$ cat src/rtl/prbs_test_sequencer.sv
// Purpose: runs one automated PRBS link test (reset, lock, dwell, inject, verify) over 8 lanes.
// Latency: 1 + RESET_CYCLES + 1 + DWELL_CYCLES + 1 + INJ_WINDOW cycles from start to done with instant lock.
// Backpressure: none; start is ignored while busy, a held start re-runs the test from DONE.
module prbs_test_sequencer #(
    parameter int RESET_CYCLES = 16,
    parameter int LOCK_TIMEOUT = 4096,
    parameter int DWELL_CYCLES = 40000,
    parameter int INJ_WINDOW   = 256
) (
    input  logic        clk40,
    input  logic        reset_n,
    input  logic        start,
    input  logic [7:0]  link_enable,
    input  logic [7:0]  rx_locked,
    input  logic [7:0]  rx_err,
    output logic        link_reset,
    output logic        inject,
    output logic        busy,
    output logic        done,
    output logic        pass,
    output logic        timeout,
    output logic [15:0] err_total,
    output logic [7:0]  led_fp
);

    // One shared phase counter, wide enough for the longest phase.
    localparam int MAX_AB = (RESET_CYCLES > LOCK_TIMEOUT) ? RESET_CYCLES : LOCK_TIMEOUT;
    localparam int MAX_CD = (DWELL_CYCLES > INJ_WINDOW) ? DWELL_CYCLES : INJ_WINDOW;
    localparam int MAX_P  = (MAX_AB > MAX_CD) ? MAX_AB : MAX_CD;
    localparam int CW     = $clog2(MAX_P) + 1;

    localparam logic [CW-1:0] RESET_LAST = CW'(RESET_CYCLES - 1);
    localparam logic [CW-1:0] LOCK_LAST  = CW'(LOCK_TIMEOUT - 1);
    localparam logic [CW-1:0] DWELL_LAST = CW'(DWELL_CYCLES - 1);
    localparam logic [CW-1:0] INJ_LAST   = CW'(INJ_WINDOW - 1);

    typedef enum logic [2:0] {
        S_IDLE, S_RESET, S_WAIT_LOCK, S_RUN, S_INJECT, S_INJ_WAIT, S_DONE
    } state_t;

    state_t        state;
    logic [CW-1:0] cnt;
    logic [7:0]    en_q;
    logic [7:0]    fail_q;
    logic [7:0]    seen_q;

    logic [7:0]    err_hits;
    logic [3:0]    pop;
    logic [16:0]   err_sum;
    logic [15:0]   err_next;
    logic [7:0]    fail_run;
    logic [7:0]    fail_lock;
    logic [7:0]    seen_next;
    logic [7:0]    led_inj;
    logic          lock_ok;

    // Next-value terms for the per-lane flags and the saturating error count.
    always_comb begin
        err_hits  = rx_err & en_q;
        pop       = 4'd0;
        for (int i = 0; i < 8; i++) begin
            pop = pop + {3'b000, err_hits[i]};
        end
        err_sum   = {1'b0, err_total} + {13'd0, pop};
        err_next  = err_sum[16] ? 16'hFFFF : err_sum[15:0];
        fail_run  = fail_q | (en_q & (rx_err | ~rx_locked));
        fail_lock = fail_q | (en_q & ~rx_locked);
        seen_next = seen_q | err_hits;
        led_inj   = en_q & seen_next & ~fail_lock;
        lock_ok   = ((rx_locked & en_q) == en_q);
    end

    // Test sequencer FSM with all outputs registered.
    always_ff @(posedge clk40 or negedge reset_n) begin
        if (!reset_n) begin
            state      <= S_IDLE;
            cnt        <= '0;
            en_q       <= 8'd0;
            fail_q     <= 8'd0;
            seen_q     <= 8'd0;
            link_reset <= 1'b0;
            inject     <= 1'b0;
            busy       <= 1'b0;
            done       <= 1'b0;
            pass       <= 1'b0;
            timeout    <= 1'b0;
            err_total  <= 16'd0;
            led_fp     <= 8'd0;
        end else begin
            inject <= 1'b0;
            case (state)
                S_IDLE, S_DONE: begin
                    if (start) begin
                        en_q      <= link_enable;
                        fail_q    <= 8'd0;
                        seen_q    <= 8'd0;
                        err_total <= 16'd0;
                        timeout   <= 1'b0;
                        pass      <= 1'b0;
                        led_fp    <= 8'd0;
                        cnt       <= '0;
                        if (link_enable == 8'd0) begin
                            // Nothing to test: report a failed result immediately.
                            state <= S_DONE;
                            done  <= 1'b1;
                            busy  <= 1'b0;
                        end else begin
                            state      <= S_RESET;
                            done       <= 1'b0;
                            busy       <= 1'b1;
                            link_reset <= 1'b1;
                        end
                    end
                end
                S_RESET: begin
                    if (cnt == RESET_LAST) begin
                        link_reset <= 1'b0;
                        cnt        <= '0;
                        state      <= S_WAIT_LOCK;
                    end else begin
                        cnt <= cnt + CW'(1);
                    end
                end
                S_WAIT_LOCK: begin
                    if (lock_ok) begin
                        cnt   <= '0;
                        state <= S_RUN;
                    end else if (cnt == LOCK_LAST) begin
                        timeout <= 1'b1;
                        fail_q  <= fail_lock;
                        led_fp  <= en_q & seen_q & ~fail_lock;
                        pass    <= 1'b0;
                        done    <= 1'b1;
                        busy    <= 1'b0;
                        state   <= S_DONE;
                    end else begin
                        cnt <= cnt + CW'(1);
                    end
                end
                S_RUN: begin
                    fail_q    <= fail_run;
                    err_total <= err_next;
                    if (cnt == DWELL_LAST) begin
                        cnt    <= '0;
                        inject <= 1'b1;
                        state  <= S_INJECT;
                    end else begin
                        cnt <= cnt + CW'(1);
                    end
                end
                S_INJECT: begin
                    state <= S_INJ_WAIT;
                end
                S_INJ_WAIT: begin
                    fail_q <= fail_lock;
                    seen_q <= seen_next;
                    if (cnt == INJ_LAST) begin
                        led_fp <= led_inj;
                        pass   <= (en_q != 8'd0) && (led_inj == en_q) && !timeout;
                        done   <= 1'b1;
                        busy   <= 1'b0;
                        state  <= S_DONE;
                    end else begin
                        cnt <= cnt + CW'(1);
                    end
                end
                default: state <= S_IDLE;
            endcase
        end
    end

endmodule

$ cat config.mk
export PLATFORM = ihp-sg13g2
export DESIGN_NAME = prbs_test_sequencer
export DESIGN_NICKNAME = d
export VERILOG_FILES = /design/src/rtl/prbs_test_sequencer.sv
export SDC_FILE = /design/constraint.sdc
export NUM_CORES = 1
export LEC_CHECK = 0
export ABC_AREA = 1
export BUFFER_PORTS_ARGS = -buffer_cell sg13g2_buf_1
export CORE_MARGIN = 20
export CORE_UTILIZATION = 50
export CTS_CLUSTER_DIAMETER = 120
export DETAILED_ROUTE_END_ITERATION = 6
export PLACE_DENSITY = 0.71
export SYNTH_ARGS = -nofsm -noshare
export SYNTH_HDL_FRONTEND = slang
export SYNTH_SLANG_ARGS = --single-unit
export TNS_END_PERCENT = 30
$ cat constraint.sdc
create_clock -name clk40 -period 3.2 [get_ports clk40]
set_input_delay 0 -clock clk40 [delete_from_list [all_inputs] [get_ports clk40]]
set_output_delay 0 -clock clk40 [all_outputs]
set_load 0.02 [all_outputs]
# After elaboration in Yosys (flattened, before gate mapping)
# Index checks and enable logic that the tools add are counted.
# totals
regBits	74
input_bits	27
out_inout_bits	30
# classes
addsub	9
eq_ne	22
n_mux	49
bitwise_logic	14
reduce_logical	23
# op_table
cell	count
two-way mux 17 bit	6
one-hot mux 17 bit (5 select lines)	1
AND 8 bit	8
two-way mux 8 bit	6
two-way mux 16 bit	2
OR 8 bit	4
one-hot mux 16 bit (2 select lines)	1
one-hot mux 8 bit (4 select lines)	1
one-hot mux 8 bit (3 select lines)	1
two-way mux 3 bit	7
one-hot mux 3 bit (6 select lines)	1
adder 16 x 4 -> 17 bit	1
adder 17 x 1 -> 17 bit, second input constant	1
equality test 17 x 12 -> 1 bit, second input constant	1
equality test 17 x 16 -> 1 bit, second input constant	1
equality test 17 x 4 -> 1 bit, second input constant	1
equality test 17 x 8 -> 1 bit, second input constant	1
two-way mux 1 bit	17
adder 4 x 1 -> 4 bit	4
equality test 8 bit	2
inequality test 2 bit, second input constant	8
NOT 8 bit	2
one-hot mux 8 bit (2 select lines)	1
AND reduction 4 bit	4
other kinds (21)	35

# Depth between registers and ports, before layout
# Gate-level depths: netlist of run 1.
# logic_depth
ltp_word	11
ltp_mapped	26
mapped_depth_nobuf	25

# Least setup slack after synthesis of run 1
# OpenSTA, ideal clock, no wires.
# synth_path
path_type	reg-to-reg
start	register en_q[0]
end	register err_total[8]
setup_ps	128
arrival_ps	2409
required_ps	3072
path_slack_ps	663
stages_incl_launch_ff	22
path_buffers	2
cell_sequence	dfrbpq_1 > buf_16 > nand3_1 > nand3_1 > nand3_1 > nand3_1 > and2_2 > xor2_1 > xor2_1 > o21ai_1 > nand2_2 > nand2_2 > nand2_2 > nand2_2 > nand3_1 > nor3_2 > nand3_1 > nor3_2 > nand2_2 > buf_8 > a21o_1 > o21ai_1
# synth_via
elab_chain_cells	11
# synth_lines
element	line_no	source
start, declared	43	logic [7:0] en_q;
start signal, assigned	94	en_q <= link_enable;
AND 8 bit	59	err_hits = rx_err & en_q;
adder 1 x 1 -> 2 bit	62	pop = pop + {3'b000, err_hits[i]};
adder 2 x 1 -> 3 bit	62	
adder 3 x 1 -> 4 bit	62	
adder 4 x 1 -> 4 bit (4 in a row)	62	
adder 16 x 4 -> 17 bit	64	err_sum = {1'b0, err_total} + {13'd0, pop};
two-way mux 16 bit	65	err_next = err_sum[16] ? 16'hFFFF : err_sum[15:0];
one-hot mux 16 bit (2 select lines)	91	case (state)
end signal, assigned	142	err_total <= err_next;
end, declared	22	output logic [15:0] err_total,
# Every way passes these cells.
# A chain may end at the register's enable or synchronous reset.

# Worst setup path after layout of run 1
# layout_path
start	register en_q[2]
end	register err_total[7]
# layout_via
elab_chain_cells	10
# layout_lines
element	line_no
AND 8 bit	59
adder 2 x 1 -> 3 bit	62
adder 3 x 1 -> 4 bit	62
adder 4 x 1 -> 4 bit (4 in a row)	62
adder 16 x 4 -> 17 bit	64
two-way mux 16 bit	65
one-hot mux 16 bit (2 select lines)	91
# Every way passes these cells.

==> impl_metrics.json, run 1 <==
{
  "status": "finished, violations left",
  "violations": "fanout limit",
  "drv_fanout": 1,
  "drc_errors": 0,
  "start_kind": "register",
  "cp.depth": 21,
  "syn_area_mm2": 0.00789,
  "ys_types": 32,
  "diodes": 0,
  "r2r_start": "en_q[2]",
  "path_common_cell": "nand2_2",
  "cpMaxStageDelayCell": "dfrbpq_1",
  "r2r_setup_slack_ns": 0.32,
  "ant_nets": 0,
  "wl_um": 15900,
  "die_w_um": 166,
  "r2r_end": "err_total[7]",
  "syn_to_final_growth_pct": 14.3,
  "coreArea_mm2": 0.0152,
  "finalHoldViolCount": 0,
  "placementRows": 32,
  "antenna_found_initial": 0,
  "syn-num-nets": 585,
  "fillers": 853,
  "cts_sinks": 74,
  "via_count": 4039,
  "slew-limit-headroom_pct": 80.9,
  "cpPeakStageDelay_ns": 0.22,
  "worstPathRequired_ns": 3.40,
  "cp_top_family": "simple AND/OR/NAND/NOR gates",
  "fin_crit_ns": 2.88,
  "crit_start": "en_q[2]",
  "worst_pin_slew_ns": 0.480,
  "maxCapViolCount": 0,
  "crit_type": "reg2reg",
  "wl_per_cell_um": 23.7,
  "hp-class": "in2reg",
  "drt_iter0_drc": 160,
  "via_per_inst": 6.02,
  "metal4_length_um": 719,
  "io_buffers": 56,
  "syn_area_per_cell_um2": 14.1,
  "register_area_mm2": 0.00363,
  "track_usage_pct": 8.14,
  "yosysWarningCount": 1,
  "cp_max_fo": 8,
  "worstPathCellList": "nand2_2 -> inv_1 -> nand3_1 -> nand3_1 -> nand3_1 -> and2_2 -> xor2_1 -> xor2_1 -> o21ai_1 -> nand2_2 -> nand2_2 -> nand2_2 -> nand2_2 -> nand3_1 -> nor3_2 -> nand3_1 -> nor3_2 -> nand2_2 -> buf_1 -> a21o_1 -> o21ai_1",
  "yosysTopAreaCell": "dfrbpq_1",
  "fp.dieH_um": 166,
  "arrival_ns": 3.07,
  "dieArea_mm2": 0.0274,
  "route.metal3.wl_um": 7450,
  "grt_pass1_vias": 4160,
  "drive_gt1_share_pct": 6.56,
  "tritoncts": "done",
  "overflow": 0,
  "metal2Wirelength_um": 7720,
  "multi_input_area_mm2": 0.00357,
  "p_per_area_mw_per_mm2": 412,
  "htreeDepth": 4,
  "start_util_pct": 52.0,
  "cellLeakagePower_nw": 425,
  "rsz0062_at_grt": "no",
  "holdWs_ns": 0.0557,
  "cts.path.max_buffers": 2,
  "ioPinCount": 57,
  "numCtsBuffers": 17,
  "synth-seq-area-share_pct": 46.0,
  "period_share_pct": 89.9,
  "setup_viol": 0,
  "grt_pass1_wl_um": 25400,
  "clock_skew_ns": 0.00387,
  "fmaxAchievable_mhz": 348,
  "clkLatencyLatePin_ns": 0.33,
  "cts.clk_slew.worst_paths_ns": 0.03,
  "cts_root_buffer": "buf_4",
  "dp_hpwl_um": 12000,
  "netlist_instances": 558,
  "grt_max_degree": 17,
  "min_path_cells": 6,
  "synth_seq_cells": 74,
  "nets": 694,
  "tapCellCount": 0,
  "endpoint": "err_total[7]",
  "ff2ff_path_depth": 21,
  "place.gp.congestion": 0.508,
  "vdd.ir_drop.worst_mv": 8.27,
  "drt-pass1-iter-count": 4,
  "crit_buf_inv": 2,
  "post-layout-total-power_mw": 3.71,
  "setup_tns_ns": 0,
  "synthTopCellsByArea": "dfrbpq_1 (46%), nand2_1 (8.2%), o21ai_1 (8.2%), inv_1 (5.9%), nand3_1 (4.6%)",
  "yosysTopAreaCellShare_pct": 46.0,
  "worstSetupEndpointType": "register",
  "drv_slew": 0
}
-- registers in the layout, indices dropped and copies added (netlist names), 3 cells and up --
| name | cells |
|---|---|
| seen_q | 8 |
| state | 3 |
| cnt | 17 |
| err_total | 16 |
| led_fp | 8 |
| en_q | 8 |
| fail_q | 8 |
-- cell type report --
type                    count  area share (%)
clock inverters             6           0.362
repair buffers            103            10.1
multi-input cells         383            39.6
clock buffers              17            4.35
flip-flops and latches     74            40.2
inverters                  88            5.36
-- power breakdown --
part           switching, mW  internal, mW
clock network          0.253         0.382
registers              0.122          1.60
logic                  0.892         0.455
-- how the worst min path moves through the flow --
stage	end	slack (ns)	start
finish	fail_q[1]	0.06	rx_locked[1]
global route	fail_q[1]	0.05	rx_locked[1]
CTS	fail_q[1]	0.03	rx_locked[1]
detailed placement	en_q[4]	0.18	link_enable[4]
global placement	en_q[4]	0.18	link_enable[4]
floorplan	busy	0.1	reset_n
-- Yosys cell counts --
cell and number:
a21o_1 12, a21oi_1 23, a21oi_2 5, a221oi_1 2, a22oi_1 8, and2_1 3
and2_2 1, buf_1 6, buf_16 1, buf_2 1, buf_4 1, buf_8 4
dfrbpq_1 74, inv_1 86, inv_2 2, mux2_1 9, mux2_2 1, nand2_1 89
nand2_2 13, nand2b_1 8, nand3_1 40, nand3b_1 1, nand4_1 6, nor2_1 48
nor2_2 2, nor2b_1 5, nor3_1 10, nor3_2 2, nor4_1 9, o21ai_1 71
xnor2_1 11, xor2_1 4
-- per-layer routing --
layer	GRT usage (%)	part of all wire (%)	vias up
Metal5	0	0	-
Metal1	-	-	2117
Metal4	0.252	4.5	0
Metal3	13.5	47	133
Metal2	19.4	49	1789
-- layout by cell type (no fill, tap or decap), types with 3 or more instances in the layout --
cell,n
buf_1,85
nand2_1,89
dlygate4sd3_1,17
o21ai_1,71
a21oi_2,5
dfrbpq_1,74
nor2b_1,5
nand3_1,40
a21oi_1,23
nor3_1,10
xnor2_1,11
nand4_1,6
a22oi_1,8
xor2_1,4
nand2_2,13
buf_8,16
a21o_1,12
nor2_1,48
nor4_1,9
mux2_1,9
and2_1,3
nand2b_1,8
inv_1,92
-- per-stage QoR --
step	util, %	std cells	worst slack, ns	cell area, µm²
6_report	59.5	671	0.322	9010
5_1_grt	59.5	671	0.0294	9010
4_1_cts	59.2	666	0.106	8970
3_5_place_dp	54.5	626	0.165	8270
3_3_place_gp	54.5	626	0.382	8270
2_1_floorplan	-	558	0.663	7890
-- what timing repair did --
item,4_1_cts,5_1_grt
hold buffers,17,0
setup buffers,0,5
setup endpoints to repair,0,13
endpoints found under the hold margin,21,0
resized for setup,0,0
-- worst reg2reg max path, stage by stage (launching register included) --
cell      delay (ns)
dfrbpq_1        0.22
nand2_2         0.13
inv_1           0.10
nand3_1         0.16
nand3_1         0.11
nand3_1         0.14
and2_2          0.13
xor2_1          0.12
xor2_1          0.14
o21ai_1         0.19
nand2_2         0.08
nand2_2         0.05
nand2_2         0.05
nand2_2         0.05
nand3_1         0.13
nor3_2          0.16
nand3_1         0.18
nor3_2          0.14
nand2_2         0.10
buf_1           0.19
a21o_1          0.14
o21ai_1         0.04
-- cells by family after synthesis --
group	share of synthesized area, %
compound gates	15.1
xor+xnor	2.76
buf+inv	8.74
flops	46.0
mux	2.32
simple gates	25.1
(Power assumes the default switching activity.)
==> run 2: changes to the inputs <==
CAP_MARGIN = 20   (was unset)
GPL_TIMING_DRIVEN = 0   (was unset)
PLACE_DENSITY = 0.77   (was 0.71)
==> run 2 against run 1 <==
  * The run still ends with fanout limit unresolved
  * Via count grew 5.6%
  * Clock skew grew 0.0083 ns
  * Sequential power shrank 2%
  * Clock power is essentially flat
  * Non-clock buffer count grew 13
  * Design area grew 2.3%
  * Combinational power grew 10%
  * Maximum frequency shrank 3.7%
  * Critical path type unchanged
  * Critical endpoint is now err_total[9]
==> impl_metrics.json, run 2 (same netlist as run 1, synthesis figures left out) <==
{
  "holdWs_ns": 0.0381,
  "ant_nets": 0,
  "tapCellCount": 0,
  "clkLatencyLatePin_ns": 0.34,
  "fmaxAchievable_mhz": 335,
  "fin_crit_ns": 2.99,
  "wl_per_cell_um": 24.4,
  "dp_hpwl_um": 12800,
  "worst_pin_slew_ns": 0.412,
  "nets": 707,
  "arrival_ns": 3.19,
  "worstSetupEndpointType": "register",
  "cp_max_fo": 8,
  "hp-class": "in2async",
  "place.gp.congestion": 0.481,
  "vdd.ir_drop.worst_mv": 8.50,
  "start_kind": "register",
  "drv_fanout": 1,
  "multi_input_area_mm2": 0.00359,
  "cts.path.max_buffers": 2,
  "cellLeakagePower_nw": 422,
  "regMostFlops": "cnt",
  "drv_slew": 0,
  "maxCapViolCount": 0,
  "via_count": 4264,
  "drt-pass1-iter-count": 5,
  "p_per_area_mw_per_mm2": 414,
  "largest_register_ffs": 17,
  "fp.dieH_um": 166,
  "fin_ws_ns": 0.211,
  "die_w_um": 166,
  "diodes": 0,
  "clock_skew_ns": 0.0121,
  "status": "finished, violations left",
  "start_util_pct": 52.0,
  "cts_root_buffer": "buf_4",
  "postPlaceCellArea_mm2": 0.00846,
  "drt_iter0_drc": 245,
  "via_per_inst": 6.23,
  "layout_common_cells": "inv_1 (92), buf_1 (92), nand2_1 (89)",
  "numCtsBuffers": 17,
  "grt_pass1_wl_um": 25500,
  "tritoncts": "done",
  "syn_to_final_growth_pct": 16.9,
  "cts_sinks": 74,
  "track_usage_pct": 8.25,
  "wl_um": 16700,
  "violations": "fanout limit",
  "coreArea_mm2": 0.0152,
  "fillers": 804,
  "grt_max_degree": 17,
  "antenna_found_initial": 0,
  "slew-limit-headroom_pct": 83.6,
  "ioPinCount": 57,
  "worstPathRequired_ns": 3.40,
  "drc_errors": 0,
  "finish.instance_area_mm2": 0.00922,
  "setup_viol": 0,
  "register_area_mm2": 0.00363,
  "grt_pass1_vias": 4131,
  "placementRows": 32,
  "overflow": 0,
  "period_share_pct": 93.4,
  "dieArea_mm2": 0.0274,
  "dp_slack_ns": 0.0327,
  "htreeDepth": 4,
  "finalHoldViolCount": 0,
  "crit_type": "reg2reg",
  "io_buffers": 56,
  "reg_top3": "cnt (17), err_total (16)",
  "drive_gt1_share_pct": 7.75,
  "cts.clk_slew.worst_paths_ns": 0.03
}
-- run 2: critical path, cell delays in order (launching register included) --
cell,delay [ns]
dfrbpq_1,0.23
nand2_2,0.14
inv_1,0.08
nand3_1,0.14
nand3_1,0.11
nand3_1,0.16
nand3_1,0.09
nand3_1,0.12
nand3_1,0.09
a21oi_2,0.09
o21ai_1,0.15
nand2_2,0.07
nand2_2,0.05
nand2_2,0.05
nand2_2,0.06
nand3_1,0.15
nor3_2,0.15
nand3_1,0.22
nor3_2,0.19
nand2_2,0.12
buf_8,0.10
buf_2,0.12
a21o_1,0.13
o21ai_1,0.04
-- run 2: path summary, 6_finish.rpt --
path | startpoint | to | slack [ns] | cells after the start
min reg2reg | pass | pass | 0.29 | 2
max in group asynchronous | reset_n | err_total[13] | 2.56 | 4
min | reset_n | err_total[7] | 0.04 | 2
max reg2reg | en_q[2] | err_total[9] | 0.21 | 23
min in group clk40 | rx_locked[0] | fail_q[0] | 0.05 | 6
max | en_q[2] | err_total[9] | 0.21 | 23
-- run 2: what timing repair did --
action,4_1_cts,5_1_grt
endpoints found under the hold margin,19,0
hold buffers,16,0
resized for setup,0,3
endpoints found under the setup margin,0,19
setup buffers,0,8
-- run 2: final cells by class --
class                   count  area share (%)
multi-input cells         383            38.9
plain buffers              13            2.24
repair buffers            103            9.70
flip-flops and latches     74            39.3
inverters                  88            5.24
clock buffers              17            4.25
clock inverters             6           0.354
-- run 2: report_power, final --
part           switching [mW]  internal [mW]
Sequential             0.0872           1.60
Combinational           0.957          0.534
Clock                   0.256          0.382
-- run 2: metrics by stage --
| step | setup TNS, ns | utilization [%] | total power [mW] | std cells |
|---|---|---|---|---|
| 6_report | 0 | 60.8 | 3.82 | 684 |
| 5_1_grt | -0.808 | 60.8 | 4.04 | 684 |
| 4_1_cts | 0 | 60.3 | 3.81 | 676 |
| 3_5_place_dp | 0 | 55.8 | 3.15 | 637 |
| 3_3_place_gp | 0 | 54.7 | 3.06 | 614 |
| 2_1_floorplan | 0 | - | 2.74 | 558 |
-- run 2: per-layer routing --
metal | share of wire [%] | track usage [%] | wire length, µm | vias to the layer above
Metal1 | - | - | - | 2147
Metal2 | 49 | 20.5 | 8240 | 1943
Metal3 | 44 | 13.1 | 7400 | 170
Metal4 | 5.9 | 0.201 | 987 | 4
Metal5 | 0.28 | 0 | 46 | -
==> run 3: changes to the inputs <==
SETUP_SLACK_MARGIN = 0.3   (was unset)
==> run 3 against run 2 <==
  * The run still ends with fanout limit unresolved
  * Clock skew hardly changed
  * Maximum frequency is 11% higher
  * Cell count is 2.5% higher
  * Worst setup slack better by 0.28 ns
  * Largest cell class unchanged
  * Largest power group unchanged
  * Highest routed layer unchanged
==> impl_metrics.json, run 3 (same netlist as run 1, synthesis figures left out) <==
{
  "status": "finished, violations left",
  "violations": "fanout limit",
  "reg_top3": "cnt (17), err_total (16)",
  "via_count": 4257,
  "postPlaceCellArea_mm2": 0.00846,
  "switchingPower_mw": 1.32,
  "tapCellCount": 0,
  "grt_pass1_wl_um": 25600,
  "fin_crit_ns": 2.70,
  "clock_skew_ns": 0.0124,
  "path_common_cell": "nand3_1",
  "hp-class": "in2async",
  "period_share_pct": 84.5,
  "clock_power_share_pct": 16.6,
  "setup_tns_ns": 0,
  "htreeDepth": 4,
  "wl_per_cell_um": 24.0,
  "finish.instance_area_mm2": 0.00937,
  "maxCapViolCount": 0,
  "crit_buf_inv": 4,
  "register_area_mm2": 0.00363,
  "cellLeakagePower_nw": 413,
  "p_seq_share_pct": 43.8,
  "numCtsBuffers": 17,
  "coreArea_mm2": 0.0152,
  "tritoncts": "done",
  "layout_common_cells": "buf_1 (107), inv_1 (91), nand2_1 (89)",
  "finalHoldViolCount": 0,
  "largest_register_ffs": 17,
  "start_kind": "register",
  "worstPathRequired_ns": 3.40,
  "via_per_inst": 6.07,
  "pwr-share-comb_pct": 39.7,
  "instances_no_fill": 701,
  "dpl.cell_count": 637,
  "rsz0062_at_grt": "no",
  "arrival_ns": 2.90,
  "regMostFlops": "cnt",
  "p_sw_share_pct": 34.2,
  "fmaxAchievable_mhz": 370,
  "crit_type": "reg2reg",
  "fillers": 803,
  "drc_errors": 0,
  "dieArea_mm2": 0.0274,
  "cp_max_fo": 8,
  "nets": 724,
  "start_util_pct": 52.0,
  "vdd.ir_drop.worst_mv": 9.04,
  "cts.path.max_buffers": 2,
  "layout_commonest_cell": "buf_1",
  "io_buffers": 56,
  "drive_gt1_share_pct": 8.56,
  "place.gp.congestion": 0.481,
  "fin_ws_ns": 0.496,
  "drt_iter0_drc": 220,
  "fp.dieH_um": 166,
  "cpMaxStageDelayCell": "dfrbpq_2",
  "dp_slack_ns": 0.0327,
  "drv_slew": 0,
  "antenna_found_initial": 0,
  "grt_max_degree": 17,
  "grt_pass1_vias": 4140,
  "ant_nets": 0,
  "setup_viol": 0,
  "cts_sinks": 74,
  "cts_root_buffer": "buf_4",
  "track_usage_pct": 8.28,
  "dp_hpwl_um": 12800,
  "worst_pin_slew_ns": 0.416,
  "syn_to_final_growth_pct": 18.8,
  "die_w_um": 166,
  "p_per_area_mw_per_mm2": 413,
  "p_int_mw": 2.55,
  "r2r_setup_slack_ns": 0.50,
  "cpPeakStageDelay_ns": 0.20,
  "drt-pass1-iter-count": 5,
  "drv_fanout": 1,
  "cp_top_family": "simple AND/OR/NAND/NOR gates",
  "ioPinCount": 57,
  "slew-limit-headroom_pct": 83.4,
  "worstSetupEndpointType": "register",
  "multi_input_area_mm2": 0.00359,
  "wl_um": 16800,
  "overflow": 0,
  "diodes": 0,
  "placementRows": 32,
  "cts.clk_slew.worst_paths_ns": 0.04,
  "clkLatencyLatePin_ns": 0.34
}
-- run 3: cell type report --
cell class                 instances  area share (%)
buffer                            13            2.21
clock buffer                      17            4.18
inverter                          88            5.17
sequential                        74            38.7
clock inverter                     6           0.349
timing repair buffer             120            11.0
multi-input combinational        383            38.4
-- run 3: path summary, 6_finish.rpt --
path,depth (start not counted),to,from
max in group asynchronous,4,cnt[9],reset_n
hold / removal,2,err_total[7],reset_n
min in group clk40,6,fail_q[0],rx_locked[0]
hold reg to reg,2,pass,pass
setup reg to reg,25,err_total[9],en_q[0]
setup / recovery,25,err_total[9],en_q[0]
-- run 3: metal layers --
layer / vias to the layer above / GRT usage (%) / routed length, µm
Metal5: - / 0 / 4
Metal4: 2 / 0.201 / 841
Metal3: 138 / 13.1 / 7500
Metal2: 1933 / 20.7 / 8460
Metal1: 2184 / - / -
-- run 3: worst register-to-register path, stage by stage (launching register included) --
cell and delay, ns:
dfrbpq_2 0.20, buf_16 0.08, nand3_1 0.15, nand2_2 0.09, nand2_2 0.06, nand3_1 0.07, buf_1 0.08, nand3_1 0.10
nand3_1 0.10, nand3_1 0.13, nand3_1 0.09, a21oi_2 0.09, o21ai_1 0.14, nand2_2 0.07, nand2_2 0.05, nand2_2 0.05
nand2_2 0.05, nand3_1 0.14, nor3_2 0.12, nand3_1 0.14, nor3_2 0.12, nand2_2 0.09, buf_8 0.10, buf_4 0.09
a21o_1 0.12, o21ai_1 0.04
-- run 3: repair_timing --
action / in CTS / in global routing
endpoints found under the setup margin: 15 / 45
hold buffers: 16 / 0
setup buffers: 4 / 21
resized for setup: 1 / 10
endpoints found under the hold margin: 19 / 0
pin swaps: 3 / 16
gates cloned: 0 / 0
-- run 3: power by group through the flow --
stage          combinational [mW]  sequential [mW]  clock, mW
2_1_floorplan                1.02             1.72          0
3_3_place_gp                 1.36             1.70          0
3_5_place_dp                 1.44             1.70          0
4_1_cts                      1.48             1.69      0.650
5_1_grt                      1.69             1.71      0.689
6_report                     1.53             1.69      0.641
-- run 3: through the flow --
stage	hold WS [ns]	util [%]	power [mW]
final	0.0388	61.8	3.87
after global routing	0.0382	61.8	4.09
after global placement	0.184	54.7	3.06
after floorplan	0.0970	-	2.74
after detailed placement	0.188	55.8	3.15
after CTS	0.0388	60.6	3.82
